File: src/rtl/alu_multiciclo_pkg.sv
// Shared definitions for the multi-cycle ALU: operation codes, FSM states and
// the default datapath width. The ALU control decoder imports the same codes.
package alu_multiciclo_pkg;

    localparam int LARGURA_PADRAO = 32;

    localparam logic [5:0] OP_ADD  = 6'b000000;
    localparam logic [5:0] OP_AND  = 6'b000001;
    localparam logic [5:0] OP_DIV  = 6'b000010;
    localparam logic [5:0] OP_MULT = 6'b000011;
    localparam logic [5:0] OP_SUB  = 6'b000100;
    localparam logic [5:0] OP_OR   = 6'b000101;
    localparam logic [5:0] OP_NOR  = 6'b000110;
    localparam logic [5:0] OP_XOR  = 6'b000111;
    localparam logic [5:0] OP_SLT  = 6'b001000;

    typedef enum logic [1:0] {
        OCIOSO = 2'd0,
        EXEC   = 2'd1,
        ITERA  = 2'd2,
        FIM    = 2'd3
    } estado_t;

    // mult and div run through the iterative datapath; everything else is one cycle
    function automatic logic eh_iterativa(input logic [5:0] codigo);
        return (codigo == OP_MULT) || (codigo == OP_DIV);
    endfunction

endpackage

File: src/rtl/alu_multiciclo_if.sv
// Handshake and data bus of the multi-cycle ALU. The master side issues
// operations, the slave side (the ALU) returns results and status.
interface alu_multiciclo_if #(
    parameter int LARGURA = 32
);
    logic               Inicio;
    logic [5:0]         Controle;
    logic [LARGURA-1:0] A;
    logic [LARGURA-1:0] B;
    logic [LARGURA-1:0] Resultado;
    logic [LARGURA-1:0] Hi;
    logic [LARGURA-1:0] Lo;
    logic               Zero;
    logic               Overflow;
    logic               Ocupado;
    logic               Pronto;

    modport master (
        output Inicio, Controle, A, B,
        input  Resultado, Hi, Lo, Zero, Overflow, Ocupado, Pronto
    );

    modport slave (
        input  Inicio, Controle, A, B,
        output Resultado, Hi, Lo, Zero, Overflow, Ocupado, Pronto
    );

endinterface

File: src/rtl/alu_multiciclo_mult_div_iterativo.sv
// Iterative unsigned multiply (shift-add) and restoring divide, one bit per
// cycle over 32 iterations. The hi/lo register pair is shared by both:
// mult keeps {partial product, remaining multiplier}, div keeps
// {partial remainder, dividend shifting into quotient}.
module mult_div_iterativo #(
    parameter int LARGURA = 32
) (
    input  logic               clock,
    input  logic               reset,
    input  logic               inicio,
    input  logic               divisao,
    input  logic [LARGURA-1:0] a,
    input  logic [LARGURA-1:0] b,
    output logic [LARGURA-1:0] hi,
    output logic [LARGURA-1:0] lo,
    output logic               pronto
);

    logic [LARGURA-1:0] hi_q;
    logic [LARGURA-1:0] lo_q;
    logic [LARGURA-1:0] m_q;
    logic               divisao_q;
    logic               ativo;
    logic [5:0]         contador;

    logic [LARGURA:0]   soma_mult;
    logic [LARGURA-1:0] mult_hi_prox;
    logic [LARGURA-1:0] mult_lo_prox;
    logic [LARGURA:0]   desloc;
    logic               cabe;
    logic [LARGURA-1:0] resto_sub;
    logic [LARGURA-1:0] div_resto_prox;
    logic [LARGURA-1:0] div_quoc_prox;

    // next value of one shift-add step and of one restoring-division step
    always_comb begin
        soma_mult      = {1'b0, hi_q} + (lo_q[0] ? {1'b0, m_q} : '0);
        mult_hi_prox   = soma_mult[LARGURA:1];
        mult_lo_prox   = {soma_mult[0], lo_q[LARGURA-1:1]};
        desloc         = {hi_q, lo_q[LARGURA-1]};
        cabe           = desloc >= {1'b0, m_q};
        resto_sub      = desloc[LARGURA-1:0] - m_q;
        div_resto_prox = cabe ? resto_sub : desloc[LARGURA-1:0];
        div_quoc_prox  = {lo_q[LARGURA-2:0], cabe};
    end

    // load operands on start, then iterate with a 0..31 counter and pulse pronto
    always_ff @(posedge clock) begin
        if (reset) begin
            hi_q      <= '0;
            lo_q      <= '0;
            m_q       <= '0;
            divisao_q <= 1'b0;
            ativo     <= 1'b0;
            contador  <= '0;
            pronto    <= 1'b0;
        end else begin
            pronto <= 1'b0;
            if (inicio) begin
                hi_q      <= '0;
                lo_q      <= divisao ? a : b;
                m_q       <= divisao ? b : a;
                divisao_q <= divisao;
                ativo     <= 1'b1;
                contador  <= '0;
            end else if (ativo) begin
                if (divisao_q) begin
                    hi_q <= div_resto_prox;
                    lo_q <= div_quoc_prox;
                end else begin
                    hi_q <= mult_hi_prox;
                    lo_q <= mult_lo_prox;
                end
                if (contador == 6'd31) begin
                    ativo  <= 1'b0;
                    pronto <= 1'b1;
                end else begin
                    contador <= contador + 6'd1;
                end
            end
        end
    end

    assign hi = hi_q;
    assign lo = lo_q;

endmodule

File: src/rtl/alu_multiciclo.sv
// Multi-cycle ALU: single-cycle logic/arithmetic ops plus iterative mult/div,
// sequenced by an OCIOSO/EXEC/ITERA/FIM state machine with registered outputs.
module alu_multiciclo
    import alu_multiciclo_pkg::*;
#(
    parameter int LARGURA = LARGURA_PADRAO
) (
    input  logic              clock,
    input  logic              reset,
    alu_multiciclo_if.slave   bus
);

    estado_t            estado;
    logic [5:0]         op_q;
    logic [LARGURA-1:0] a_q;
    logic [LARGURA-1:0] b_q;
    logic [LARGURA-1:0] resultado_q;
    logic [LARGURA-1:0] hi_q;
    logic [LARGURA-1:0] lo_q;
    logic               zero_q;
    logic               overflow_q;
    logic               ocupado_q;
    logic               pronto_q;

    logic               aceita;
    logic               md_inicio;
    logic [LARGURA-1:0] md_hi;
    logic [LARGURA-1:0] md_lo;
    logic               md_pronto;

    logic               eh_sub;
    logic [LARGURA-1:0] b_efetivo;
    logic [LARGURA-1:0] soma;
    logic [LARGURA-1:0] res_comb;
    logic               ovf_comb;

    // a new operation is taken in OCIOSO, or in FIM for back-to-back issue
    assign aceita    = ((estado == OCIOSO) || (estado == FIM)) && bus.Inicio;
    assign md_inicio = aceita && eh_iterativa(bus.Controle);

    mult_div_iterativo #(
        .LARGURA (LARGURA)
    ) u_mult_div (
        .clock   (clock),
        .reset   (reset),
        .inicio  (md_inicio),
        .divisao (bus.Controle == OP_DIV),
        .a       (bus.A),
        .b       (bus.B),
        .hi      (md_hi),
        .lo      (md_lo),
        .pronto  (md_pronto)
    );

    // single-cycle result from the captured operands; sub reuses the adder with ~B + 1
    always_comb begin
        eh_sub    = (op_q == OP_SUB);
        b_efetivo = eh_sub ? ~b_q : b_q;
        soma      = a_q + b_efetivo + {{(LARGURA-1){1'b0}}, eh_sub};
        res_comb  = '0;
        ovf_comb  = 1'b0;
        case (op_q)
            OP_ADD, OP_SUB: begin
                res_comb = soma;
                ovf_comb = (a_q[LARGURA-1] == b_efetivo[LARGURA-1]) &&
                           (soma[LARGURA-1] != a_q[LARGURA-1]);
            end
            OP_AND:  res_comb = a_q & b_q;
            OP_OR:   res_comb = a_q | b_q;
            OP_NOR:  res_comb = ~(a_q | b_q);
            OP_XOR:  res_comb = a_q ^ b_q;
            OP_SLT:  res_comb = {{(LARGURA-1){1'b0}}, ($signed(a_q) < $signed(b_q))};
            default: res_comb = '0;
        endcase
    end

    // operation sequencing; outputs only change when an operation completes
    always_ff @(posedge clock) begin
        if (reset) begin
            estado      <= OCIOSO;
            op_q        <= '0;
            a_q         <= '0;
            b_q         <= '0;
            resultado_q <= '0;
            hi_q        <= '0;
            lo_q        <= '0;
            zero_q      <= 1'b0;
            overflow_q  <= 1'b0;
            ocupado_q   <= 1'b0;
            pronto_q    <= 1'b0;
        end else begin
            case (estado)
                OCIOSO, FIM: begin
                    pronto_q <= 1'b0;
                    if (aceita) begin
                        a_q       <= bus.A;
                        b_q       <= bus.B;
                        op_q      <= bus.Controle;
                        ocupado_q <= 1'b1;
                        estado    <= eh_iterativa(bus.Controle) ? ITERA : EXEC;
                    end else begin
                        ocupado_q <= 1'b0;
                        estado    <= OCIOSO;
                    end
                end
                EXEC: begin
                    resultado_q <= res_comb;
                    zero_q      <= (res_comb == '0);
                    overflow_q  <= ovf_comb;
                    pronto_q    <= 1'b1;
                    ocupado_q   <= 1'b0;
                    estado      <= FIM;
                end
                ITERA: begin
                    if (md_pronto) begin
                        hi_q        <= md_hi;
                        lo_q        <= md_lo;
                        resultado_q <= md_lo;
                        zero_q      <= (md_lo == '0);
                        overflow_q  <= 1'b0;
                        pronto_q    <= 1'b1;
                        ocupado_q   <= 1'b0;
                        estado      <= FIM;
                    end
                end
                default: estado <= OCIOSO;
            endcase
        end
    end

    assign bus.Resultado = resultado_q;
    assign bus.Hi        = hi_q;
    assign bus.Lo        = lo_q;
    assign bus.Zero      = zero_q;
    assign bus.Overflow  = overflow_q;
    assign bus.Ocupado   = ocupado_q;
    assign bus.Pronto    = pronto_q;

endmodule
File: src/flat_wrapper.sv
// flat-port wrapper written by rule: the top's interface ports become plain ports
module alu_multiciclo_flat import alu_multiciclo_pkg::*;
#(
    parameter int LARGURA = LARGURA_PADRAO
)
  (clock, reset, bus_Inicio, bus_Controle, bus_A, bus_B, bus_Resultado, bus_Hi, bus_Lo, bus_Zero, bus_Overflow, bus_Ocupado, bus_Pronto);
  alu_multiciclo_if #(.LARGURA(LARGURA)) bus_i ();
  input  logic clock;
  input  logic reset;
  input wire logic [$bits(bus_i.Inicio)-1:0] bus_Inicio;
  input wire logic [$bits(bus_i.Controle)-1:0] bus_Controle;
  input wire logic [$bits(bus_i.A)-1:0] bus_A;
  input wire logic [$bits(bus_i.B)-1:0] bus_B;
  output wire logic [$bits(bus_i.Resultado)-1:0] bus_Resultado;
  output wire logic [$bits(bus_i.Hi)-1:0] bus_Hi;
  output wire logic [$bits(bus_i.Lo)-1:0] bus_Lo;
  output wire logic [$bits(bus_i.Zero)-1:0] bus_Zero;
  output wire logic [$bits(bus_i.Overflow)-1:0] bus_Overflow;
  output wire logic [$bits(bus_i.Ocupado)-1:0] bus_Ocupado;
  output wire logic [$bits(bus_i.Pronto)-1:0] bus_Pronto;
  assign bus_i.Inicio = bus_Inicio;
  assign bus_i.Controle = bus_Controle;
  assign bus_i.A = bus_A;
  assign bus_i.B = bus_B;
  assign bus_Resultado = bus_i.Resultado;
  assign bus_Hi = bus_i.Hi;
  assign bus_Lo = bus_i.Lo;
  assign bus_Zero = bus_i.Zero;
  assign bus_Overflow = bus_i.Overflow;
  assign bus_Ocupado = bus_i.Ocupado;
  assign bus_Pronto = bus_i.Pronto;
  alu_multiciclo #(.LARGURA(LARGURA)) u_core (.clock(clock), .reset(reset), .bus(bus_i));
endmodule
File: config.mk
export PLATFORM = asap7
export DESIGN_NAME = alu_multiciclo_flat
export DESIGN_NICKNAME = d
export VERILOG_FILES = /design/src/rtl/alu_multiciclo_pkg.sv /design/src/rtl/alu_multiciclo_if.sv /design/src/rtl/alu_multiciclo_mult_div_iterativo.sv /design/src/rtl/alu_multiciclo.sv /design/src/flat_wrapper.sv
export SDC_FILE = /design/constraint.sdc
export NUM_CORES = 1
export LEC_CHECK = 0
export BUFFER_PORTS_ARGS = -buffer_cell BUFx2_ASAP7_75t_R
export CAP_MARGIN = 5
export CELL_PAD_IN_SITES_DETAIL_PLACEMENT = 0
export CELL_PAD_IN_SITES_GLOBAL_PLACEMENT = 1
export CORE_MARGIN = 1
export CORE_UTILIZATION = 45
export CORNER = WC
export CTS_CLUSTER_DIAMETER = 20
export DETAILED_ROUTE_END_ITERATION = 10
export GPL_TIMING_DRIVEN = 0
export PLACE_DENSITY = 0.8
export SETUP_SLACK_MARGIN = 20.0
export SKIP_LAST_GASP = 1
export SYNTH_ARGS = -nofsm -noshare
export SYNTH_HDL_FRONTEND = slang
export SYNTH_SLANG_ARGS = --single-unit
File: constraint.sdc
# times in ps, capacitances in fF
create_clock -name clock -period 1090 [get_ports clock]
set_clock_uncertainty 15 [all_clocks]
set_input_delay 218 -clock clock [delete_from_list [all_inputs] [get_ports clock]]
set_output_delay 218 -clock clock [all_outputs]
set_load 1 [all_outputs]
Yosys cells after proc, flatten, opt, wreduce, memory -nomap -nowiden
Cells that the tools add are included.

Register bits after elaboration: 277. Output and inout port bits: 100. Logic and storage cells: 95.

Add/subtract/negate cells: 5. Order comparisons: 2. Equality and inequality tests: 15. Muxes and demuxes: 29. Bitwise operators: 7. Reductions and logical operators: 19.

Operators with widths (number): $mux 32 (10); $pmux 32 s6 (1); $logic_not 32->1 (2); $not 32->32 (2); $pmux 32 s2 (1); $add 32x33->33 (1); $ge 33x32->1 (1); $add 32x1->32 (1); $add 32x32->32 (1); $and 32x32->32 (1); $lt 32x32->1 (1); $or 32x32->32 (1); $sub 32x32->32 (1); $xor 32x32->32 (1); $eq 6x3->1 const B (4); $eq 6x2->1 const B (2); $mux 1 (9); $reduce_and 2->1 (4); $add 6x1->6 const B (1); $eq 6x1->1 const B (1); $eq 6x4->1 const B (1); $eq 6x5->1 const B (1); $logic_not 6->1 (1); $mux 2 (3); other kinds (15) (25).

Depth between registers and ports, before layout
Gate-level depths: netlist (run 1).

Word-level depth: 8. Gate-level depth with buffers: 23.

Cells and area by module
From an unflattened synthesis (run 1), not the netlist that was laid out.

Cells, all modules: 3515. Area total of the unflattened synthesis: 403.691 µm².

By module, submodules not included: alu_multiciclo (instances 1, cells each 1987, area an instance 226.734 µm²); mult_div_iterativo (instances 1, cells each 1528, area an instance 176.957 µm²).

Worst setup path before layout (run 1)
Ideal clock, no wire load.

Path type: flip-flop to flip-flop. Start: register u_core.u_mult_div.lo_q[0] (netlist: u_core.u_mult_div.lo[0]). End: register u_core.u_mult_div.hi_q[28] (netlist: u_core.u_mult_div.hi[28]). Library setup time: 8.5 ps. Data arrival time: 1163.3 ps. Path slack: -96.7 ps. Cell stages (with the launch flop): 24. Buffers on the path: 8. Clock period less this slack: 1186.7 ps. Cell sequence: DFFHQNx1 -> BUFx2 -> BUFx2 -> BUFx2 -> BUFx2 -> BUFx3 -> BUFx2 -> BUFx2 -> OR2x2 -> FAx1 -> FAx1 -> OA21x2 -> OA21x2 -> OA211x2 -> AOI211x1 -> AOI221x1 -> OAI21x1 -> AOI22x1 -> OAI21x1 -> AO21x1 -> XNOR2x2 -> OA21x2 -> OA211x2 -> BUFx2.

Longest elaborated chain between the ends: 3.

Ends and longest elaborated chain: from (decl) (RTL line alu_multiciclo_mult_div_iterativo.sv:20) `logic [LARGURA-1:0] lo_q;`; from (signal assigned) (RTL line alu_multiciclo_mult_div_iterativo.sv:61) `lo_q <= divisao ? a : b;`; from (signal assigned) (RTL line alu_multiciclo_mult_div_iterativo.sv:69) `lo_q <= div_quoc_prox;`; from (signal assigned) (RTL line alu_multiciclo_mult_div_iterativo.sv:72) `lo_q <= mult_lo_prox;`; $mux 32 (RTL line alu_multiciclo_mult_div_iterativo.sv:37) `soma_mult = {1'b0, hi_q} + (lo_q[0] ? {1'b0, m_q} : '0);`; $add 32x33->33 (RTL line alu_multiciclo_mult_div_iterativo.sv:37); $mux 32 (RTL line alu_multiciclo_mult_div_iterativo.sv:67) `if (divisao_q) begin`; to (signal assigned) (RTL line alu_multiciclo_mult_div_iterativo.sv:68) `hi_q <= div_resto_prox;`; to (signal assigned) (RTL line alu_multiciclo_mult_div_iterativo.sv:71) `hi_q <= mult_hi_prox;`; to (decl) (RTL line alu_multiciclo_mult_div_iterativo.sv:19) `logic [LARGURA-1:0] hi_q;`.

No other way between the ends. A chain may end at the register's enable or synchronous reset.

Worst setup path after layout (run 1)
Ends and elaborated chain as after synthesis.

==> impl_results.rst, run 1 <==
.. list-table::
   :header-rows: 1

   * - Metric
     - Value
   * - Final hold slack
     - 61.99 ps
   * - Proportion of synthesized chip area in sequential cells
     - 21.41%
   * - Clock network power share
     - 24.4%
   * - Unique masters post-synth
     - 44
   * - Cell types with the largest area share after synthesis
     - DFFHQNx1 (21%), XNOR2x2 (9.3%), BUFx2 (8.5%)
   * - Cell count after synthesis
     - 3189
   * - Floorplan row count
     - 106
   * - Data arrival time of the critical path
     - 1151 ps
   * - Count of final max-slew check failures
     - 0
   * - Clock tree from TritonCTS
     - done
   * - Top cell type by total area after synthesis
     - DFFHQNx1
   * - Predominant post-synthesis flop cell
     - DFFHQNx1
   * - Portion of total power attributed to sequential cells
     - 31.3%
   * - Remaining antenna violation count
     - 0
   * - Proportion of power drawn by combinational gates
     - 44.3%
   * - Switching portion of total power
     - 34.83%
   * - Global-route total usage across every layer
     - 14.22%
   * - Leakage component of the power
     - 5.665 uW
   * - Clk sinks
     - 277
   * - Source-to-sink clock delay at the later pin of the worst-skew pair
     - 135 ps
   * - Die outline height
     - 30.96 um
   * - RSZ-0062 raised after global routing
     - false
   * - Htree depth
     - 1
   * - Fraction of final layout cells with drive strength greater than 1
     - 48.79%
   * - Worst rel slew slack
     - 47.04%
   * - Crit path launch type
     - register
   * - Total placed cells including tap cells
     - 3626
   * - Peak clock frequency supported by timing
     - 961.9 MHz
   * - Final core utilization
     - 49.22%
   * - Via count
     - 31320
   * - Area Overhead vs Synth
     - 7.876%
   * - Drt wl/cell
     - 3.238 um
   * - Data required time at the worst endpoint
     - 1201 ps
   * - Drt first-iter violations
     - 644
   * - Total wirelength of the detailed-routed design
     - 11.87 mm
   * - Worst IR drop on VDD
     - 1.517 mV
   * - Total internal power
     - 551.8 uW
   * - Antenna diode count
     - 0
   * - Most frequent cells in the layout
     - BUFx2 (616), INVx1 (289), DFFHQNx1 (277), AO21x1 (254), OA211x2 (244)
   * - Wire length of the first global-routing pass
     - 16.68 mm
   * - Crit Path Max Fanout
     - 19
   * - Reg clk slew, reported paths
     - 25 ps
   * - Cell area after technology mapping
     - 377.3 um^2
   * - Pwr Density
     - 2102 nW/um^2
   * - Starting density of the core
     - 45.63%
   * - Synthesis-stage register bit count
     - 277
   * - Floorplan die width
     - 30.96 um
   * - Number of failing hold endpoints at the final stage
     - 0
   * - GRT overflow
     - 0
   * - Number of buffers inserted during clock tree synthesis
     - 19
   * - Hold-fix buffers at CTS
     - 0
   * - Switching pwr
     - 297.9 uW
   * - Setup slack of the worst register-to-register path
     - 50 ps
   * - Residual DRC count
     - 0
   * - Post-synth top area share
     - 21.41%
   * - Global placement routability congestion
     - 0.6499
   * - Nets in the synthesized netlist
     - 3267
   * - Vias per cell
     - 8.542
   * - Total die area
     - 958.2 um^2
   * - Root Driver
     - BUFx8
   * - Syn_area_per_cell
     - 0.1183 um^2
   * - Clock Path Buffers
     - 3
   * - Final critical path time including I/O delays and setup
     - 1040 ps
   * - Final worst path period share
     - 95.38%
   * - Net count of the finished layout
     - 3466
   * - Path type of the worst setup path
     - register to register
   * - Outcome
     - complete, no violations
   * - Half-perimeter wire length after placement
     - 9.452 mm
   * - Number of fillers in the final layout
     - 4664
   * - Hold crit path type
     - register to register
   * - Number of global-route vias before repair
     - 26560
   * - Core footprint
     - 826.8 um^2
   * - Finish-stage setup viols
     - 0
   * - Most common cell after layout, fill and taps aside
     - BUFx2
   * - Max Cap Viol
     - 0
   * - Number of iterations in the first detailed-routing pass
     - 4
   * - Asr flop ratio synth
     - 0%
   * - Slew at the pin closest to its max-slew limit
     - 169.5 ps
   * - Number of I/O pins
     - 173
   * - Number of standard cells in the final layout excluding fillers
     - 3666
   * - Total chip power
     - 855.4 uW
   * - Buffers on Ports
     - 171
   * - Synthesis warning total
     - 1
   * - Critical path endpoint category
     - register
   * - Largest net degree at the start of global routing
     - 23
area by class of cell:
cell class	count	area (um^2)	area share, %
buffer	457	34.61	8.504
clock inverter	8	1.225	0.3009
sequential	277	80.77	19.85
inverter	289	12.64	3.106
clock buffer	25	7.217	1.773
timing repair buffer	180	13.14	3.228
tap	266	7.757	1.906
multi-input combinational	2164	249.6	61.34
through the flow:
step,TNS [ps],instance area [um^2],worst slack [ps]
6_report,0,407.0,50.41
5_1_grt,0,407.0,20.79
4_1_cts,0,406.8,31.48
3_5_place_dp,-787.4,397.8,-123.5
3_3_place_gp,-800.0,397.8,-124.6
2_1_floorplan,0,377.6,21.06
power by group through the flow:
stage | registers [uW] | clock network [uW] | logic [uW]
CTS | 268 | 210 | 372
global route | 269 | 218 | 388
finish | 268 | 209 | 379
floorplan | 273 | 0 | 312
detailed placement | 276 | 0 | 371
global placement | 276 | 0 | 370
synth_stat cells, types with 8 or more instances:
| cell type | count |
|---|---|
| BUFx2 | 442 |
| MAJx2 | 70 |
| AO22x1 | 16 |
| XOR2x2 | 44 |
| DFFHQNx1 | 277 |
| OR4x1 | 14 |
| OAI21x1 | 26 |
| OR3x1 | 52 |
| NOR2x1 | 140 |
| OA222x2 | 21 |
| OA211x2 | 244 |
| OAI22x1 | 11 |
| AOI221x1 | 18 |
| OA31x2 | 11 |
| BUFx3 | 9 |
| AND4x1 | 29 |
| AO21x1 | 254 |
| AOI211x1 | 49 |
| AO31x2 | 21 |
| OR5x1 | 24 |
| AND3x1 | 84 |
| NAND2x1 | 222 |
| OA22x2 | 20 |
| XNOR2x2 | 218 |
| AO32x1 | 14 |
| AOI22x1 | 10 |
| OA21x2 | 120 |
| AOI21x1 | 70 |
| OR2x2 | 68 |
| INVx1 | 289 |
| AND5x1 | 50 |
| NAND3x1 | 8 |
| AND2x2 | 139 |
| AO221x1 | 72 |
cell families after synthesis:
| logic type | Yosys count | share of synthesized area, % |
|---|---|---|
| compound gates | 989 | 31.84 |
| xor+xnor | 262 | 11.14 |
| fa+ha+maj | 75 | 2.705 |
| simple gates | 838 | 20.49 |
| buf+inv | 748 | 12.42 |
| flops | 277 | 21.41 |
repair_timing:
action | 4_1_cts | 5_1_grt
cloned | 0 | 0
pin swaps | 7 | 8
hold endpoints to repair | 0 | 0
setup buffers | 7 | 2
resized for setup | 6 | 3
setup endpoints to repair | 18 | 6
worst max-delay path, cell delays in order, from the launching register on:
cell      delay [ps]
DFFHQNx1          81
BUFx6f            38
BUFx6f            36
BUFx10            48
BUFx12f           36
OR3x1             44
BUFx2             38
FAx1              66
FAx1              74
AO221x1           61
OA21x2            30
OA211x2           50
AOI211x1          36
AOI221x1          49
OAI21x1           35
AOI22x1           35
OAI21x1           34
AO21x1            36
XNOR2x2           54
OA21x2            35
OA211x2           56
BUFx2             31
layer usage:
metal | share of wire, % | up-vias | GRT usage (%) | routed length (um)
M1 | - | 11410 | - | -
M4 | 11 | 281 | 3.596 | 1349
M7 | 0 | - | 0 | 0
M2 | 34 | 17520 | 30.89 | 4059
M5 | 3.4 | 4 | 3.034 | 400
M3 | 51 | 2100 | 31.10 | 6057
M6 | 0.025 | 0 | 0 | 3
flip-flops by register name (all words and copies together) (netlist names), 2 cells and up:
name / flops
u_core.a_q: 32
u_core.b_q: 32
u_core.bus.Hi: 32
u_core.bus.Lo: 32
u_core.bus.Resultado: 32
u_core.u_mult_div.hi: 32
u_core.u_mult_div.lo: 32
u_core.u_mult_div.m_q: 32
u_core.op_q: 6
u_core.u_mult_div.contador: 6
u_core.estado: 2
final timing paths:
kind / from / end / cells past startpoint
max: u_core.u_mult_div.lo[0] / u_core.u_mult_div.hi[28] / 21
min: u_core.u_mult_div.contador[5] / u_core.u_mult_div.pronto / 1
max reg2reg: u_core.u_mult_div.lo[0] / u_core.u_mult_div.hi[28] / 21
min reg2reg: u_core.u_mult_div.contador[5] / u_core.u_mult_div.pronto / 1
(Power assumes the default switching activity.)
==> inputs of run 2 (changes only) <==
--- a/config.mk
+++ b/config.mk
@@ -13,9 +13,11 @@
 export CORE_UTILIZATION = 45
 export CORNER = WC
 export CTS_CLUSTER_DIAMETER = 20
+export CTS_CLUSTER_SIZE = 16
 export DETAILED_ROUTE_END_ITERATION = 10
 export GPL_TIMING_DRIVEN = 0
 export PLACE_DENSITY = 0.8
+export RECOVER_POWER = 100
 export SETUP_SLACK_MARGIN = 20.0
 export SKIP_LAST_GASP = 1
 export SYNTH_ARGS = -nofsm -noshare
==> constraint.sdc (replaced) <==
# times in ps, capacitances in fF
create_clock -name clock -period 930 [get_ports clock]
set_clock_uncertainty 15 [all_clocks]
set_input_delay 186 -clock clock [delete_from_list [all_inputs] [get_ports clock]]
set_output_delay 186 -clock clock [all_outputs]
set_load 1 [all_outputs]
==> run 2 against run 1 <==
The run now ends with setup timing unresolved. Sequential power is 17% higher. Core utilization about the same. Clock power grew 5%. Largest power group unchanged. Hold slack gained 8.4 ps. Highest routed layer is now M7. Sequential share of layout area barely moved. Sequential cell count stayed put. Critical path depth decreased by 7.
==> impl_results.rst, run 2 (same netlist as run 1, synthesis figures left out) <==
.. list-table::
   :header-rows: 1

   * - Metric
     - Value
   * - Outcome
     - complete, but fails checks
   * - Violated checks
     - setup timing
   * - Starting density of the core
     - 45.63%
   * - Number of I/O pins
     - 173
   * - RSZ-0062 raised after global routing
     - true
   * - Number of fillers in the final layout
     - 4421
   * - Data required time at the worst endpoint
     - 1022 ps
   * - M3 wire length
     - 6.108 mm
   * - Max Cap Viol
     - 0
   * - M4 routed WL
     - 1.477 mm
   * - Leakage component of the power
     - 5.677 uW
   * - Number of failing hold endpoints at the final stage
     - 0
   * - Reg-to-Reg End
     - u_core.bus.Zero
   * - Data arrival time of the critical path
     - 1047 ps
   * - Min-Delay Endpoint
     - u_core.u_mult_div.pronto
   * - Clock tree from TritonCTS
     - done
   * - Source-to-sink clock delay at the later pin of the worst-skew pair
     - 137 ps
   * - Total wirelength of the detailed-routed design
     - 12.16 mm
   * - Slew at the pin closest to its max-slew limit
     - 160.7 ps
   * - Net count of the finished layout
     - 3486
   * - Total internal power
     - 629.8 uW
   * - Worst rel slew slack
     - 49.78%
   * - Root Driver
     - BUFx8
   * - Crit path launch type
     - register
   * - Final worst path period share
     - 102.7%
   * - Count of final max-slew check failures
     - 0
   * - Peak clock frequency supported by timing
     - 1047 MHz
   * - GRT overflow
     - 0
   * - Critical path endpoint category
     - register
   * - Remaining antenna violation count
     - 0
   * - Final sum of negative setup slack
     - -25.14 ps
   * - Worst r2r src
     - u_core.op_q[4]
   * - Pwr Density
     - 2418 nW/um^2
   * - Antenna diode count
     - 0
   * - Hold wc startpoint
     - u_core.u_mult_div.contador[5]
   * - Worst Reg2Reg Path Length in Cells
     - 14
   * - Finish-stage setup viols
     - 1
   * - First element of the critical path
     - u_core.op_q[4]
   * - Most common cell after layout, fill and taps aside
     - BUFx2
   * - Htree depth
     - 1
   * - Number of global-route vias before repair
     - 27810
   * - Drt wl/cell
     - 3.308 um
   * - Reg clk slew, reported paths
     - 21 ps
   * - Total die area
     - 958.2 um^2
   * - M2 routed wirelength after detailed routing
     - 4.067 mm
   * - Clock network power share
     - 22.3%
   * - Vias per cell
     - 8.735
   * - Clock Path Buffers
     - 3
   * - Global-route total usage across every layer
     - 14.53%
   * - Drt first-iter violations
     - 791
   * - Number of iterations in the first detailed-routing pass
     - 6
   * - Number of buffers inserted during clock tree synthesis
     - 21
   * - Switching pwr
     - 348.4 uW
   * - Clk sinks
     - 277
   * - Hold crit path type
     - register to register
   * - Most frequent cells in the layout
     - BUFx2 (623), INVx1 (288), DFFHQNx1 (276), AO21x1 (254), OA211x2 (244)
   * - Half-perimeter wire length after placement
     - 9.633 mm
   * - Number of cells on the worst hold path
     - 1
   * - Wire length of the first global-routing pass
     - 17.11 mm
   * - Final instance area
     - 407.0 um^2
   * - Path type of the worst setup path
     - register to register
   * - Residual DRC count
     - 0
   * - Via count
     - 32090
   * - Portion of total power attributed to sequential cells
     - 32.0%
   * - Area of placed instances
     - 398.6 um^2
   * - Multi-input combinational cell area
     - 249.8 um^2
   * - Worst IR drop on VDD
     - 1.389 mV
   * - Setup slack of the worst register-to-register path
     - -25 ps
   * - Fraction of final layout cells with drive strength greater than 1
     - 49.03%
   * - Die outline height
     - 30.96 um
   * - Core footprint
     - 826.8 um^2
   * - Final critical path time including I/O delays and setup
     - 955.1 ps
   * - Proportion of power drawn by combinational gates
     - 45.7%
   * - Hold-fix buffers at CTS
     - 0
   * - Switching portion of total power
     - 35.41%
   * - Area Overhead vs Synth
     - 7.864%
   * - Global placement routability congestion
     - 0.6825
   * - Reg area
     - 80.79 um^2
   * - PnR worst setup slack
     - -25.14 ps
   * - Floorplan row count
     - 106
   * - Largest net degree at the start of global routing
     - 19
   * - Floorplan die width
     - 30.96 um
   * - Crit Path Max Fanout
     - 10
   * - Buffers on Ports
     - 171
[run 2: cell types whose count changed in the layout (fill, tap and decap cells not counted), sizes merged]
cell | before | now
INV | 295 | 290
BUF | 662 | 676
CKINVDC | 2 | 1
[run 2: metal layers]
| metal | GRT usage [%] | part of all wire (%) | vias up |
|---|---|---|---|
| M2 | 30.96 | 33 | 17760 |
| M6 | 0.04518 | 0.058 | 6 |
| M4 | 4.298 | 12 | 368 |
| M7 | 0.2193 | 0.17 | - |
| M1 | - | - | 11440 |
| M3 | 31.34 | 50 | 2512 |
| M5 | 3.487 | 3.9 | 12 |
[run 2: worst max-delay path: stages (launching register included)]
cell and delay [ps]:
DFFHQNx2 100, BUFx2 57, NAND3x2 44, BUFx2 65
OR3x1 74, INVx1 87, AND4x1 51, OR4x1 81
NOR3x1 28, AND4x1 47, AND5x1 61, AND5x1 59
AND5x1 60, AND4x1 51, AO32x1 39
[run 2: worst max-delay path by stage]
stage	endpoint	depth (start not counted)
finish	u_core.bus.Zero	14
global route	u_core.u_mult_div.hi[30]	19
CTS	u_core.u_mult_div.hi[30]	21
detailed placement	u_core.u_mult_div.hi[28]	23
global placement	u_core.u_mult_div.hi[28]	23
floorplan	u_core.u_mult_div.hi[28]	23
[run 2: layout make-up]
class / instances / share of cell area (%)
clock buffer: 21 / 1.548
inverter: 289 / 3.110
buffer: 452 / 8.419
sequential: 277 / 19.85
clock inverter: 2 / 0.1146
tap: 266 / 1.906
multi-input combinational: 2164 / 61.38
timing repair buffer: 203 / 3.672
[run 2: power groups by stage]
stage | clock [uW] | combinational, uW | sequential, uW
after floorplan | 0 | 365 | 320
after global placement | 0 | 434 | 323
after detailed placement | 0 | 438 | 323
after CTS | 221 | 442 | 314
after global routing | 230 | 460 | 315
final | 220 | 450 | 314
[run 2: per-stage QoR]
step	setup WS (ps)	hold slack (ps)	total power, uW	utilization (%)	instances
after floorplan	-86.00	65.68	685.0	-	3189
after detailed placement	-220.6	68.44	760.7	48.20	3626
after global routing	-19.99	74.10	1005	49.22	3674
after CTS	-42.02	70.80	977.9	49.25	3671
final	-25.14	70.38	983.9	49.22	3674
after global placement	-210.6	68.52	757.4	48.20	3626
[run 2: timing repair]
item / 4_1_cts / 5_1_grt
gates resized for setup: 12 / 6
pin swaps: 22 / 16
gates cloned: 0 / 0
setup buffers: 27 / 5
setup endpoints to repair: 31 / 19
==> inputs of run 3 (changes only) <==
--- a/config.mk
+++ b/config.mk
@@ -5,18 +5,19 @@
 export SDC_FILE = /design/constraint.sdc
 export NUM_CORES = 1
 export LEC_CHECK = 0
+export ABC_AREA = 1
 export BUFFER_PORTS_ARGS = -buffer_cell BUFx2_ASAP7_75t_R
 export CAP_MARGIN = 5
 export CELL_PAD_IN_SITES_DETAIL_PLACEMENT = 0
 export CELL_PAD_IN_SITES_GLOBAL_PLACEMENT = 1
 export CORE_MARGIN = 1
-export CORE_UTILIZATION = 45
+export CORE_UTILIZATION = 43
 export CORNER = WC
 export CTS_CLUSTER_DIAMETER = 20
 export CTS_CLUSTER_SIZE = 16
 export DETAILED_ROUTE_END_ITERATION = 10
 export GPL_TIMING_DRIVEN = 0
-export PLACE_DENSITY = 0.8
+export PLACE_DENSITY = 0.79
 export RECOVER_POWER = 100
 export SETUP_SLACK_MARGIN = 20.0
 export SKIP_LAST_GASP = 1
==> run 3 against run 2 <==
The run now ends clean. Wire length down 16%. Area after synthesis down 6.2%. Sequential share of layout area up 1.3 points. Sequential cell count unchanged. Hold slack worse by 7.3 ps. Final area down 6.3%. Sequential power about the same. Via count down 11%. Largest cell class unchanged. Largest power group unchanged.
==> impl_results.rst, run 3 <==
.. list-table::
   :header-rows: 1

   * - Metric
     - Value
   * - Outcome
     - complete, no violations
   * - Most frequent cells after synthesis
     - INVx1 (470), NAND2x1 (356), AO21x1 (312), BUFx2 (310), DFFHQNx1 (277)
   * - Worst Reg2Reg Path Length in Cells
     - 21
   * - Root Driver
     - BUFx8
   * - Cell count after synthesis
     - 3270
   * - Core footprint
     - 811.4 um^2
   * - Final sum of negative setup slack
     - 0 ps
   * - Reg-to-Reg End
     - u_core.bus.Zero
   * - Top cell type by total area after synthesis
     - DFFHQNx1
   * - Source-to-sink clock delay at the later pin of the worst-skew pair
     - 134 ps
   * - Synthesis-stage register bit count
     - 277
   * - Cell types with the largest area share after synthesis
     - DFFHQNx1 (23%), NAND2x1 (8.8%), AO21x1 (7.7%)
   * - Final critical path time including I/O delays and setup
     - 899.4 ps
   * - Clock network power share
     - 23.8%
   * - Global placement routability congestion
     - 0.6189
   * - Worst IR drop on VDD
     - 1.177 mV
   * - Nets in the synthesized netlist
     - 3348
   * - Peak clock frequency supported by timing
     - 1112 MHz
   * - M3 wire length
     - 4.640 mm
   * - Data required time at the worst endpoint
     - 1035 ps
   * - Residual DRC count
     - 0
   * - Max Cap Viol
     - 0
   * - Finish-stage setup viols
     - 0
   * - Hold wc startpoint
     - u_core.bus.Hi[1]
   * - Critical path endpoint category
     - register
   * - Clock Path Buffers
     - 3
   * - Largest family of logic cells by synthesized area
     - compound AO/OA/AOI/OAI gates
   * - PnR worst setup slack
     - 30.63 ps
   * - Pwr Density
     - 2410 nW/um^2
   * - Area Overhead vs Synth
     - 7.780%
   * - Floorplan row count
     - 105
   * - Switching portion of total power
     - 36.31%
   * - Syn_area_per_cell
     - 0.1082 um^2
   * - Synthesis warning total
     - 1
   * - Switching pwr
     - 333.6 uW
   * - Floorplan die width
     - 30.68 um
   * - Crit path launch type
     - register
   * - Count of final max-slew check failures
     - 0
   * - Via count
     - 28570
   * - Worst r2r src
     - u_core.op_q[1]
   * - Number of cells on the worst hold path
     - 1
   * - Worst rel slew slack
     - 42.62%
   * - Adder-cell share of the synthesized area
     - 1.327%
   * - Number of buffers inserted during clock tree synthesis
     - 21
   * - Buffers on Ports
     - 171
   * - RSZ-0062 raised after global routing
     - true
   * - Setup slack of the worst register-to-register path
     - 31 ps
   * - Vias per cell
     - 7.649
   * - Final instance area
     - 381.3 um^2
   * - Total chip power
     - 918.9 uW
   * - Number of global-route vias before repair
     - 24580
   * - Reg clk slew, reported paths
     - 21 ps
   * - Fraction of final layout cells with drive strength greater than 1
     - 36.49%
   * - M2 routed wirelength after detailed routing
     - 4.054 mm
   * - Largest net degree at the start of global routing
     - 20
   * - Crit Path Max Fanout
     - 10
   * - Slew at the pin closest to its max-slew limit
     - 183.6 ps
   * - Cell area after technology mapping
     - 353.8 um^2
   * - Total die area
     - 941.5 um^2
   * - Proportion of synthesized chip area in sequential cells
     - 22.83%
   * - Predominant post-synthesis flop cell
     - DFFHQNx1
   * - Proportion of power drawn by combinational gates
     - 41.9%
   * - Area of placed instances
     - 373.9 um^2
   * - Hold crit path type
     - register to register
   * - Total internal power
     - 579.9 uW
   * - Data arrival time of the critical path
     - 1005 ps
   * - Min-Delay Endpoint
     - u_core.bus.Hi[1]
   * - Total placed cells including tap cells
     - 3704
   * - Die outline height
     - 30.68 um
   * - Starting density of the core
     - 43.61%
   * - Antenna diode count
     - 0
   * - M4 routed WL
     - 1.286 mm
   * - Remaining antenna violation count
     - 0
   * - Global-route total usage across every layer
     - 12.75%
   * - Leakage component of the power
     - 5.339 uW
   * - Final worst path period share
     - 96.71%
   * - Unique masters post-synth
     - 37
   * - Top-count cell post-synth
     - INVx1
   * - Drt wl/cell
     - 2.735 um
   * - Xor-xnor portion of the synthesized cell area
     - 7.253%
   * - Wire length of the first global-routing pass
     - 14.59 mm
   * - Basic-gate share of the synthesized area counting and, or, nand and nor cells
     - 23.54%
   * - Number of iterations in the first detailed-routing pass
     - 4
   * - Number of I/O pins
     - 173
   * - Most frequent cells in the layout
     - BUFx2 (486), INVx1 (469), NAND2x1 (357), AO21x1 (312), DFFHQNx1 (276)
   * - Clk sinks
     - 277
   * - Total wirelength of the detailed-routed design
     - 10.22 mm
   * - Htree depth
     - 1
   * - Path type of the worst setup path
     - register to register
   * - Number of failing hold endpoints at the final stage
     - 0
   * - Portion of total power attributed to sequential cells
     - 34.2%
   * - Asr flop ratio synth
     - 0%
   * - First element of the critical path
     - u_core.op_q[1]
   * - Clock tree from TritonCTS
     - done
   * - Setup Slack @ Placement
     - -93.05 ps
   * - Drt first-iter violations
     - 624
   * - Net count of the finished layout
     - 3550
   * - Most common cell after layout, fill and taps aside
     - BUFx2
   * - Post-synthesis compound-gate area fraction
     - 32.53%
   * - Half-perimeter wire length after placement
     - 8.553 mm
   * - Post-synth top area share
     - 22.83%
   * - Number of standard cells in the final layout excluding fillers
     - 3735
   * - Top Metal Used
     - M7
   * - GRT overflow
     - 0
-- run 3: area by class of cell --
cell class / instances / area (um^2)
fill: 4716 / 430.0
multi-input combinational: 2201 / 228.6
sequential: 277 / 80.79
buffer: 317 / 23.58
inverter: 474 / 20.81
timing repair buffer: 180 / 13.14
tap: 263 / 7.669
clock buffer: 21 / 6.299
clock inverter: 2 / 0.4666
-- run 3: worst max-delay path by stage --
stage / endpoint / slack [ps] / cells after the start
after floorplan: u_core.u_mult_div.hi[24] / 61 / 20
final: u_core.bus.Zero / 31 / 21
after CTS: u_core.bus.Zero / 22 / 21
after global placement: u_core.u_mult_div.hi[26] / -90 / 20
after detailed placement: u_core.u_mult_div.hi[24] / -93 / 20
after global routing: u_core.u_mult_div.hi[26] / 4 / 20
-- run 3: cells by family after synthesis --
kind of cell / count (synthesis)
AOI/OAI and AO/OA: 1085
xor gates and xnor gates: 160
adders and majority gates: 33
buffers and inverters: 792
DFF: 277
and+or+nand+nor: 923
-- run 3: critical path: stages, from the launching register on --
cell and delay, ps:
DFFHQNx1 108, NAND2x1 34, NOR2x1 31, NAND2x1 52, BUFx2 48, BUFx2 66, XNOR2x2 71, NOR2x1 32
NOR2x1 49, NAND2x1 38, NOR2x1 30, NAND2x1 36, NOR2x1 30, OAI21x1 20, NAND2x1 30, AND2x2 38
OAI21x1 31, NOR2x1 30, NAND3x1 31, NOR2x1 21, NAND2x1 20, AOI21x1 15
-- run 3: power by group through the flow --
stage | combinational, uW | clock, uW | sequential (uW)
6_report | 385 | 219 | 314
5_1_grt | 402 | 230 | 315
4_1_cts | 383 | 220 | 315
3_5_place_dp | 381 | 0 | 323
3_3_place_gp | 380 | 0 | 323
2_1_floorplan | 321 | 0 | 321
-- run 3: per-stage QoR --
| step | utilization (%) | hold slack [ps] |
|---|---|---|
| 2_1_floorplan | - | 60.58 |
| 3_3_place_gp | 46.09 | 63.96 |
| 3_5_place_dp | 46.09 | 63.45 |
| 4_1_cts | 46.94 | 63.63 |
| 5_1_grt | 47.00 | 67.94 |
| 6_report | 47.00 | 63.03 |
-- run 3: repair_timing --
item,CTS,global route
hold buffers,0,0
pin swaps,2,3
setup buffers,1,8
endpoints found under the setup margin,23,15
resized for setup,8,4
-- run 3: per-layer routing --
layer	GRT usage (%)	up-vias
M7	0	-
M6	0	2
M5	1.727	8
M4	4.046	166
M3	24.65	1705
M2	31.65	15720
M1	-	10970
